## src/rtl/alu_issue_ctrl_if.sv

```systemverilog
// Bundle of the issue-side, ALU-side and response-side signals of alu_issue_ctrl.
// Optional condition-evaluation signals exist only when COND_EVAL_EN is defined.
interface alu_issue_ctrl_if #(
  parameter int DW = 16
);
  logic          flush;
  logic          req_valid;
  logic          req_ready;
  logic [3:0]    req_op;
  logic [DW-1:0] req_a;
  logic [DW-1:0] req_b;
  logic          req_setf;
  logic [DW-1:0] alu_a;
  logic [DW-1:0] alu_b;
  logic [3:0]    alu_s;
  logic [DW-1:0] alu_result;
  logic [3:0]    alu_flag;
  logic          rsp_valid;
  logic          rsp_ready;
  logic [DW-1:0] rsp_data;
  logic [3:0]    rsp_flag;
  logic [3:0]    flags;
`ifdef COND_EVAL_EN
  logic [2:0]    cond_code;
  logic          cond_true;
`endif

  // Handshake rule on both req_* and rsp_*: a transfer happens on the rising edge
  // where valid & ready are both 1; the source holds valid and payload stable until then.
  modport master (
    output flush, req_valid, req_op, req_a, req_b, req_setf,
    input  req_ready,
    input  alu_a, alu_b, alu_s,
    output alu_result, alu_flag,
    input  rsp_valid, rsp_data, rsp_flag, flags,
    output rsp_ready
`ifdef COND_EVAL_EN
    , output cond_code
    , input  cond_true
`endif
  );

  modport slave (
    input  flush, req_valid, req_op, req_a, req_b, req_setf,
    output req_ready,
    output alu_a, alu_b, alu_s,
    input  alu_result, alu_flag,
    output rsp_valid, rsp_data, rsp_flag, flags,
    input  rsp_ready
`ifdef COND_EVAL_EN
    , input  cond_code
    , output cond_true
`endif
  );
endinterface

```

## src/rtl/alu_issue_ctrl.sv

```systemverilog
// Two-stage issue front end for the combinational ALU: E holds the op driven to the ALU,
// W holds the captured result. Owns the {S,Z,C,V} flag register. Optional macro: COND_EVAL_EN.
module alu_issue_ctrl #(
  parameter int          DW         = 16,
  parameter logic [3:0]  NOP_CODE   = 4'b1111,
  parameter logic [3:0]  FLAG_RESET = 4'b0000
) (
  input  logic          clk,
  input  logic          rst,
  alu_issue_ctrl_if.slave bus
);

  // Issue stage (E)
  logic          e_valid;
  logic [3:0]    e_op;
  logic [DW-1:0] e_a;
  logic [DW-1:0] e_b;
  logic          e_setf;

  // Writeback stage (W)
  logic          w_valid;
  logic [DW-1:0] w_data;
  logic [3:0]    w_flag;

  logic [3:0]    flags_q;

  logic          w_drain;
  logic          e_adv;
  logic          req_ready_c;
  logic          accept;

  // W frees up in the same cycle it drains, so E may move into it back-to-back.
  assign w_drain     = w_valid & bus.rsp_ready;
  assign e_adv       = e_valid & (~w_valid | w_drain);
  assign req_ready_c = ~bus.flush & (~e_valid | e_adv);
  assign accept      = bus.req_valid & req_ready_c;

  always_ff @(posedge clk) begin
    if (rst) begin
      e_valid <= 1'b0;
      e_op    <= NOP_CODE;
      e_a     <= '0;
      e_b     <= '0;
      e_setf  <= 1'b0;
    end else if (bus.flush) begin
      e_valid <= 1'b0;
    end else if (accept) begin
      e_valid <= 1'b1;
      e_op    <= bus.req_op;
      e_a     <= bus.req_a;
      e_b     <= bus.req_b;
      e_setf  <= bus.req_setf;
    end else if (e_adv) begin
      e_valid <= 1'b0;
    end
  end

  always_ff @(posedge clk) begin
    if (rst) begin
      w_valid <= 1'b0;
      w_data  <= '0;
      w_flag  <= '0;
    end else if (bus.flush) begin
      w_valid <= 1'b0;
    end else if (e_adv) begin
      w_valid <= 1'b1;
      w_data  <= bus.alu_result;
      w_flag  <= bus.alu_flag;
    end else if (w_drain) begin
      w_valid <= 1'b0;
    end
  end

  // Flags commit as the op leaves E; a flushed op never reaches this point.
  always_ff @(posedge clk) begin
    if (rst) begin
      flags_q <= FLAG_RESET;
    end else if (!bus.flush && e_adv && e_setf) begin
      flags_q <= bus.alu_flag;
    end
  end

  assign bus.req_ready = req_ready_c;
  assign bus.alu_a     = e_valid ? e_a  : '0;
  assign bus.alu_b     = e_valid ? e_b  : '0;
  assign bus.alu_s     = e_valid ? e_op : NOP_CODE;
  assign bus.rsp_valid = w_valid;
  assign bus.rsp_data  = w_data;
  assign bus.rsp_flag  = w_flag;
  assign bus.flags     = flags_q;

`ifdef COND_EVAL_EN
  logic cond_true_c;
  logic f_s;
  logic f_z;
  logic f_c;
  logic f_v;

  assign {f_s, f_z, f_c, f_v} = flags_q;

  always_comb begin
    cond_true_c = 1'b0;
    case (bus.cond_code)
      3'b000:  cond_true_c = 1'b1;
      3'b001:  cond_true_c = f_z;
      3'b010:  cond_true_c = ~f_z;
      3'b011:  cond_true_c = f_s ^ f_v;
      3'b100:  cond_true_c = ~(f_s ^ f_v);
      3'b101:  cond_true_c = f_z | (f_s ^ f_v);
      3'b110:  cond_true_c = f_c;
      default: cond_true_c = 1'b0;
    endcase
  end

  assign bus.cond_true = cond_true_c;
`endif

endmodule

```

## src/flat_wrapper.sv

```systemverilog
// flat-port wrapper written by rule: the top's interface ports become plain ports
module alu_issue_ctrl_flat 
#(
  parameter int          DW         = 16,
  parameter logic [3:0]  NOP_CODE   = 4'b1111,
  parameter logic [3:0]  FLAG_RESET = 4'b0000
)
  (clk, rst, bus_flush, bus_req_valid, bus_req_op, bus_req_a, bus_req_b, bus_req_setf, bus_req_ready, bus_alu_a, bus_alu_b, bus_alu_s, bus_alu_result, bus_alu_flag, bus_rsp_valid, bus_rsp_data, bus_rsp_flag, bus_flags, bus_rsp_ready);
  alu_issue_ctrl_if #(.DW(DW)) bus_i ();
  input  logic clk;
  input  logic rst;
  input wire logic [$bits(bus_i.flush)-1:0] bus_flush;
  input wire logic [$bits(bus_i.req_valid)-1:0] bus_req_valid;
  input wire logic [$bits(bus_i.req_op)-1:0] bus_req_op;
  input wire logic [$bits(bus_i.req_a)-1:0] bus_req_a;
  input wire logic [$bits(bus_i.req_b)-1:0] bus_req_b;
  input wire logic [$bits(bus_i.req_setf)-1:0] bus_req_setf;
  output wire logic [$bits(bus_i.req_ready)-1:0] bus_req_ready;
  output wire logic [$bits(bus_i.alu_a)-1:0] bus_alu_a;
  output wire logic [$bits(bus_i.alu_b)-1:0] bus_alu_b;
  output wire logic [$bits(bus_i.alu_s)-1:0] bus_alu_s;
  input wire logic [$bits(bus_i.alu_result)-1:0] bus_alu_result;
  input wire logic [$bits(bus_i.alu_flag)-1:0] bus_alu_flag;
  output wire logic [$bits(bus_i.rsp_valid)-1:0] bus_rsp_valid;
  output wire logic [$bits(bus_i.rsp_data)-1:0] bus_rsp_data;
  output wire logic [$bits(bus_i.rsp_flag)-1:0] bus_rsp_flag;
  output wire logic [$bits(bus_i.flags)-1:0] bus_flags;
  input wire logic [$bits(bus_i.rsp_ready)-1:0] bus_rsp_ready;
  assign bus_i.flush = bus_flush;
  assign bus_i.req_valid = bus_req_valid;
  assign bus_i.req_op = bus_req_op;
  assign bus_i.req_a = bus_req_a;
  assign bus_i.req_b = bus_req_b;
  assign bus_i.req_setf = bus_req_setf;
  assign bus_req_ready = bus_i.req_ready;
  assign bus_alu_a = bus_i.alu_a;
  assign bus_alu_b = bus_i.alu_b;
  assign bus_alu_s = bus_i.alu_s;
  assign bus_i.alu_result = bus_alu_result;
  assign bus_i.alu_flag = bus_alu_flag;
  assign bus_rsp_valid = bus_i.rsp_valid;
  assign bus_rsp_data = bus_i.rsp_data;
  assign bus_rsp_flag = bus_i.rsp_flag;
  assign bus_flags = bus_i.flags;
  assign bus_i.rsp_ready = bus_rsp_ready;
  alu_issue_ctrl #(.DW(DW), .NOP_CODE(NOP_CODE), .FLAG_RESET(FLAG_RESET)) u_core (.clk(clk), .rst(rst), .bus(bus_i));
endmodule
```

## config.mk

```make
export PLATFORM = asap7
export DESIGN_NAME = alu_issue_ctrl_flat
export DESIGN_NICKNAME = d
export VERILOG_FILES = /design/src/rtl/alu_issue_ctrl_if.sv /design/src/rtl/alu_issue_ctrl.sv /design/src/flat_wrapper.sv
export SDC_FILE = /design/constraint.sdc
export NUM_CORES = 1
export LEC_CHECK = 0
export BUFFER_PORTS_ARGS = -buffer_cell BUFx4_ASAP7_75t_R
export CAP_MARGIN = 10
export CELL_PAD_IN_SITES_DETAIL_PLACEMENT = 1
export CELL_PAD_IN_SITES_GLOBAL_PLACEMENT = 2
export CORE_MARGIN = 1.5
export CORE_UTILIZATION = 31
export CORNER = TC
export DETAILED_ROUTE_END_ITERATION = 10
export PLACE_DENSITY = 0.84
export SYNTH_ARGS = -nofsm -noshare
export SYNTH_HDL_FRONTEND = slang
export SYNTH_SLANG_ARGS = --single-unit
```

## constraint.sdc

```tcl
# times in ps, capacitances in fF
create_clock -name clk -period 240 [get_ports clk]
set_input_delay 48 -clock clk [delete_from_list [all_inputs] [get_ports clk]]
set_output_delay 48 -clock clk [all_outputs]
set_load 0.5 [all_outputs]
```

**Word-level counts from Yosys, hierarchy flattened**

Index checks and enable logic that the tools add are counted.

- Bitwise gates (word level): 9
- Mux-type cells: 7
- Reduce and logical (&&, ||, !) cells: 8

Operators by type and width:

| kind | count |
|---|---|
| $mux W16 | 2 |
| $and A1 B1 Y1 | 4 |
| $mux W1 | 4 |
| $mux W4 | 1 |
| $reduce_and A2 Y1 | 2 |
| $reduce_bool A2 Y1 | 2 |
| $not A1 Y1 | 3 |
| $logic_and A1 B1 Y1 | 2 |
| $or A1 B1 Y1 | 2 |
| $reduce_or A2 Y1 | 1 |
| $logic_not A1 Y1 | 1 |

- Word-level logic and storage cells: 33
- Output and inout port bits: 62
- Flip-flop bits (word level): 63

**Depth between registers and ports, before layout**

Gate-level depths: netlist of run 1.

- Depth after elaboration: 7
- Depth in mapped cells: 6
- Depth with buffers taken out: 3

**Worst setup path after synthesis of run 1**

Ideal clock, no wire load.

- Path type: register to output
- Start: reg u_core.e_valid
- End: out bus_req_ready
- Slack: 21.0 ps
- Buffers on the path: 2
- Arrival: 171.0 ps
- Stages on the path, launching flop included: 5
- Cell sequence: DFFHQNx1 > BUFx6f > OR3x2 > BUFx2 > AND2x2

- Cells in the longest elaborated chain, start to end: 3
- Elaborated cells on any way between the ends: 4
- Those cells by class: bitwise (4)

RTL lines:

| what | RTL line | RTL |
|---|---|---|
| start: declaration | alu_issue_ctrl.sv:14 | `logic e_valid;` |
| start signal: assignment | alu_issue_ctrl.sv:40 | `e_valid <= 1'b0;` |
| start signal: assignment | alu_issue_ctrl.sv:46 | `e_valid <= 1'b0;` |
| start signal: assignment | alu_issue_ctrl.sv:48 | `e_valid <= 1'b1;` |
| $and A1 B1 Y1 / $not A1 Y1 (equally long branches) | alu_issue_ctrl.sv:34, alu_issue_ctrl.sv:35 |  |
| $or A1 B1 Y1 (*) | alu_issue_ctrl.sv:35 | `assign req_ready_c = ~bus.flush & (~e_valid \| e_adv);` |
| $and A1 B1 Y1 (*) | alu_issue_ctrl.sv:35 |  |
| end: declaration | flat_wrapper.sv:18 | `output wire logic [$bits(bus_i.req_ready)-1:0] bus_req_ready;` |

Mark *: on every way between the ends. The rest lies on a longest branch, timed or not.

**Worst setup path after layout of run 1**

- Start: reg u_core.e_valid
- End: out bus_alu_a[15]

- Cells in the longest elaborated chain, start to end: 1

RTL lines:

| what | RTL line | RTL |
|---|---|---|
| $mux W16 | alu_issue_ctrl.sv:84 | `assign bus.alu_a = e_valid ? e_a : '0;` |
| end: declaration | flat_wrapper.sv:19 | `output wire logic [$bits(bus_i.alu_a)-1:0] bus_alu_a;` |

Every way passes these cells.

==> results of run 1 <==
[what timing repair did]
| action | in CTS | in global routing |
|---|---|---|
| hold buffers | 1 | 0 |
| gates cloned | 3 | 3 |
| setup buffers | 3 | 0 |
| pin swaps | 1 | 2 |
| endpoints found under the hold margin | 1 | 0 |
| resized for setup | 97 | 10 |
| setup endpoints to repair | 36 | 93 |
[cell usage in the layout, fill, tap and decap left out, drive strengths merged, types with 4 or more instances in the layout]
| master | count |
|---|---|
| DFFHQN | 63 |
| AND2 | 5 |
| BUF | 164 |
| AO21 | 33 |
| NOR2 | 67 |
| OR3 | 21 |
| AOI21 | 4 |
| AND5 | 37 |
| NAND2 | 4 |
| INV | 34 |
| OR4 | 4 |
| OA211 | 25 |
[through the flow]
stage / worst slack [ps] / hold slack [ps] / total power, uW / instance area (um2) / utilization (%)
floorplan: 21.0 / 43.7 / 401 / 43.3 / -
detailed placement: 1.36 / 65.2 / 445 / 57.4 / 42.0
global route: -33.2 / 13.1 / 725 / 64.0 / 46.8
CTS: -27.4 / 14.0 / 708 / 63.5 / 46.5
global placement: 6.28 / 65.2 / 444 / 57.4 / 42.0
finish: -25.2 / 15.8 / 704 / 64.0 / 46.8
[layout make-up]
class,instances,area (um2)
inverters,33,1.47
well taps,86,2.51
repair buffers,150,18.0
clock inverters,1,0.0729
flip-flops and latches,63,18.4
fillers,857,72.7
multi-input cells,204,21.7
clock buffers,14,1.87
[report_power, final]
| part | total (uW) | switching (uW) | internal [uW] |
|---|---|---|---|
| Clock | 259 | 112 | 147 |
| Sequential | 338 | 11.6 | 327 |
| Combinational | 107 | 43.9 | 63.3 |
[metal layers]
metal	part of all wire (%)	up-vias	global-route usage, %
M1	-	1421	-
M6	0	0	0
M3	45	220	12.4
M4	8.4	85	2.51
M5	6.8	0	3.32
M2	39	1886	14.7
M7	0	-	0
[cells by family after synthesis]
family	after synthesis	share of synthesized area, %
buffers and inverters	70	10.6
flip-flops	63	42.4
AND/OR/NAND/NOR	141	31.8
AO/OA/AOI/OAI	63	15.2
[critical path, cell delays in order (launching register included)]
cell	delay (ps)
DFFHQNx2	69
BUFx12f	28
BUFx12f	24
NOR2x2	13
BUFx6f	18
[path summary, 6_finish.rpt]
path	startpoint	endpoint	slack, ps	cells after the start
min	bus_flush	u_core.e_valid$_SDFFE_PP0P_	16	3
min reg2reg	u_core.e_op[2]$_SDFFE_PP1P_	u_core.e_op[2]$_SDFFE_PP1P_	70	2
max	u_core.e_valid$_SDFFE_PP0P_	bus_alu_a[15]	-25	4
max reg2reg	u_core.e_valid$_SDFFE_PP0P_	u_core.bus.flags[2]$_SDFFE_PP0P_	-16	6
[state kept, by name, indices dropped and copies added, names as in the netlist]
name,flops
u_core.e_op,4
u_core.e_b,16
u_core.bus.flags,4
u_core.e_valid,1
u_core.bus.rsp_flag,4
u_core.bus.rsp_data,16
u_core.e_setf,1
u_core.bus.rsp_valid,1
u_core.e_a,16
==> flow_summary.toml, run 1 <==
[cells_and_area]
diodes = 0
drive_gt1_share_pct = 50.1
layout.nets = 523
finalNonFillerCells = 551
syn2layout_area_growth_pct = 47.8

[clocking]
cts_buffers = 9
cts_root_buffer = "BUFx4"
htreeDepth = 3
tritoncts = "done"
cts.reportedPaths.clkPinSlew_ps = 20
clk_latency_ps = 61
cts_buffer_depth = 2
cts_sinks = 63

[place]
numPortBuffers = 123
dp_cells = 526
place_congestion = 0.528
dpl.hpwl_um = 862

[sta]
fin_skew_ps = 3.31
fin_crit_sh_pct = 110
setup_viol = 61
max_freq_mhz = 3770
fin_tns_setup_ps = -1034
slew_viol_final = 0
timing.final.ws_setup_ps = -25.2
max_slew_margin_pct = 76.6
fin_crit_ps = 265
final-hold-violation-count = 0
worst-slew-pin-transition_ps = 74.9
rsz0062_at_grt = "yes"

[outcome]
outcome = "finished with violations"
violations = "negative setup slack"

[synthesis]
yosys-top-cells-area = "DFFHQNx1, NOR2x1, AND5x1"
yosys.area.top_type_share_pct = 42.4
yosysWarnings = 1
synth_fp_nets = 399
synth-main-ff-cell = "DFFHQNx1"
synth_area_um2 = 43.3
synth.largest_area_cell = "DFFHQNx1"
ys_seq_area_share_pct = 42.4
ys_types = 22
synthCells = 337
async_flop_share_pct = 0
synth_common_cells = "NOR2x1, DFFHQNx1, AND5x1"
synth-seq-cells = 63
syn_avg_cell_area_um2 = 0.128
synth.most_common_cell = "NOR2x1"

[route]
routedWlPerCell_um = 2.24
dr.first_iter.drc_count = 72
ant_nets = 0
drt_wl_total_um = 1230
vias_per_cell = 6.56
vias = 3612
first_pass_iters = 2
wl_m3_um = 559
drc = 0
wl_m4_um = 103
drt-m2-wl_um = 486

[global_routing]
grt_max_degree = 44
grt-ovfl-total = 0
grt_pass1_wl_um = 1830
grt.total_usage_pct = 6.70
grt_pass1_vias = 3541

[setup_path]
critPathArrivalTime_ps = 217
endpoint_kind = "output pin"
path_class = "flop to output pin"
cp_max_fo = 8
required_ps = 192
critPathLaunchType = "flop"

[floorplan]
rows = 43
core_area_um2 = 137
die_w_um = 14.8
io-pin-count = 124
start_util_pct = 31.7
die_h_um = 14.8
design.die.area_um2 = 220

[power]
p_per_area_nw_per_um2 = 11000
vdd_drop_max_mv = 2.90
p_leak_uw = 0.0718

[hold_path]
hold_path_class = "primary input to flop"

[job]
drv_cap = 0
(Power assumes the default switching activity.)
==> inputs of run 2 (changes only) <==
--- a/config.mk
+++ b/config.mk
@@ -14,6 +14,7 @@
 export CORNER = TC
 export DETAILED_ROUTE_END_ITERATION = 10
 export PLACE_DENSITY = 0.84
+export RECOVER_POWER = 25
 export SYNTH_ARGS = -nofsm -noshare
 export SYNTH_HDL_FRONTEND = slang
 export SYNTH_SLANG_ARGS = --single-unit
==> run 2 against run 1 <==
The run still ends with negative setup slack unresolved. Hold slack improved by 0.12 ps. Critical path depth unchanged. Clock-buffer cell count unchanged. Sequential cell count unchanged. Die area unchanged. Sequential power about the same. Combinational power about the same. Global-route usage unchanged. First-iteration DRC count increased by 4.2%. Critical endpoint unchanged.
==> flow_summary.toml, run 2 (same netlist as run 1, synthesis figures left out) <==
[outcome]
outcome = "finished with violations"
violations = "negative setup slack"

[floorplan]
core_area_um2 = 137
start_util_pct = 31.7
io-pin-count = 124
die_h_um = 14.8
design.die.area_um2 = 220
rows = 43
die_w_um = 14.8

[cells_and_area]
final_cell_mix = "BUFx4, DFFHQNx1, NOR2x1"
finish.utilization_pct = 46.8
drive_gt1_share_pct = 50.1
diodes = 0
final_common_cell = "BUFx4"
fillCellCount = 856
layout.nets = 523
syn2layout_area_growth_pct = 47.7

[global_routing]
grt_max_degree = 44
grt.total_usage_pct = 6.70
grt_pass1_wl_um = 1830
grt_pass1_vias = 3541
grt-ovfl-total = 0

[clocking]
clk_latency_ps = 61
tritoncts = "done"
cts_sinks = 63
htreeDepth = 3
cts_buffers = 9
cts.reportedPaths.clkPinSlew_ps = 20
cts_root_buffer = "BUFx4"
cts_buffer_depth = 2

[setup_path]
cp_max_fo = 8
critPathLaunchType = "flop"
path_class = "flop to output pin"
critPathArrivalTime_ps = 217
endpoint_kind = "output pin"
required_ps = 192

[power]
p_leak_uw = 0.0716
vdd_drop_max_mv = 2.90
p_per_area_nw_per_um2 = 11000

[route]
drt_wl_total_um = 1240
dr.first_iter.drc_count = 75
ant_nets = 0
vias = 3619
first_pass_iters = 2
routedWlPerCell_um = 2.24
drc = 0
vias_per_cell = 6.57

[sta]
fin_skew_ps = 3.31
final-hold-violation-count = 0
rsz0062_at_grt = "yes"
worst-slew-pin-transition_ps = 73.9
max_slew_margin_pct = 76.9
slew_viol_final = 0
timing.final.ws_setup_ps = -25.5
max_freq_mhz = 3770
fin_crit_ps = 265
fin_crit_sh_pct = 111
setup_viol = 86
fin_hold_ws_ps = 15.9

[place]
numPortBuffers = 123
dpl.hpwl_um = 862
place_congestion = 0.528

[hold_path]
hold_path_class = "primary input to flop"

[job]
drv_cap = 0
run 2: layout make-up:
| class | count | area (um2) | share of cell area, % |
|---|---|---|---|
| timing repair buffer | 150 | 18.0 | 28.1 |
| sequential | 63 | 18.4 | 28.7 |
| inverter | 33 | 1.47 | 2.30 |
| multi-input combinational | 204 | 21.7 | 33.9 |
| tap | 86 | 2.51 | 3.92 |
| clock buffer | 14 | 1.87 | 2.92 |
| clock inverter | 1 | 0.0729 | 0.114 |
run 2: through the flow:
stage                     area, um2  cells  power [uW]  setup slack, ps  TNS [ps]
final                          64.0    551         705            -25.5     -1089
after global routing           64.0    551         725            -33.2     -1731
after CTS                      63.5    548         708            -27.4     -1029
after detailed placement       57.4    526         445             1.36         0
after global placement         57.4    526         444             6.28         0
after floorplan                43.3    337         401             21.0         0
run 2: worst paths after layout:
check / slack [ps] / cells past startpoint / startpoint / end
worst max-delay path: -25 / 4 / u_core.e_valid$_SDFFE_PP0P_ / bus_alu_a[15]
worst min-delay path: 16 / 3 / bus_flush / u_core.e_valid$_SDFFE_PP0P_
worst max register to register: -16 / 6 / u_core.e_valid$_SDFFE_PP0P_ / u_core.bus.flags[2]$_SDFFE_PP0P_
worst min register to register: 70 / 2 / u_core.e_op[2]$_SDFFE_PP1P_ / u_core.e_op[2]$_SDFFE_PP1P_
run 2: timing repair:
item / in CTS / in global routing
setup buffers: 3 / 0
gates cloned: 3 / 3
endpoints found under the setup margin: 36 / 93
endpoints found under the hold margin: 1 / 0
pin swaps: 1 / 2
hold buffers: 1 / 0
resized for setup: 97 / 10
run 2: per-layer routing:
metal	GRT usage (%)	wire length, um	share of wire (%)
M2	14.7	483	39
M3	12.4	564	46
M4	2.51	103	8.3
M5	3.32	83	6.7
M6	0	0	0
M7	0	0	0
run 2: power breakdown:
group	leakage, uW	switching [uW]	internal (uW)
clock	0.00252	112	147
sequential	0.0140	11.6	327
combinational	0.0551	43.9	63.3
total	0.0716	168	537
run 2: critical path: stages, from the launching register on:
cell	delay [ps]
DFFHQNx2	69
BUFx12f	29
BUFx12f	24
NOR2x2	13
BUFx6f	18
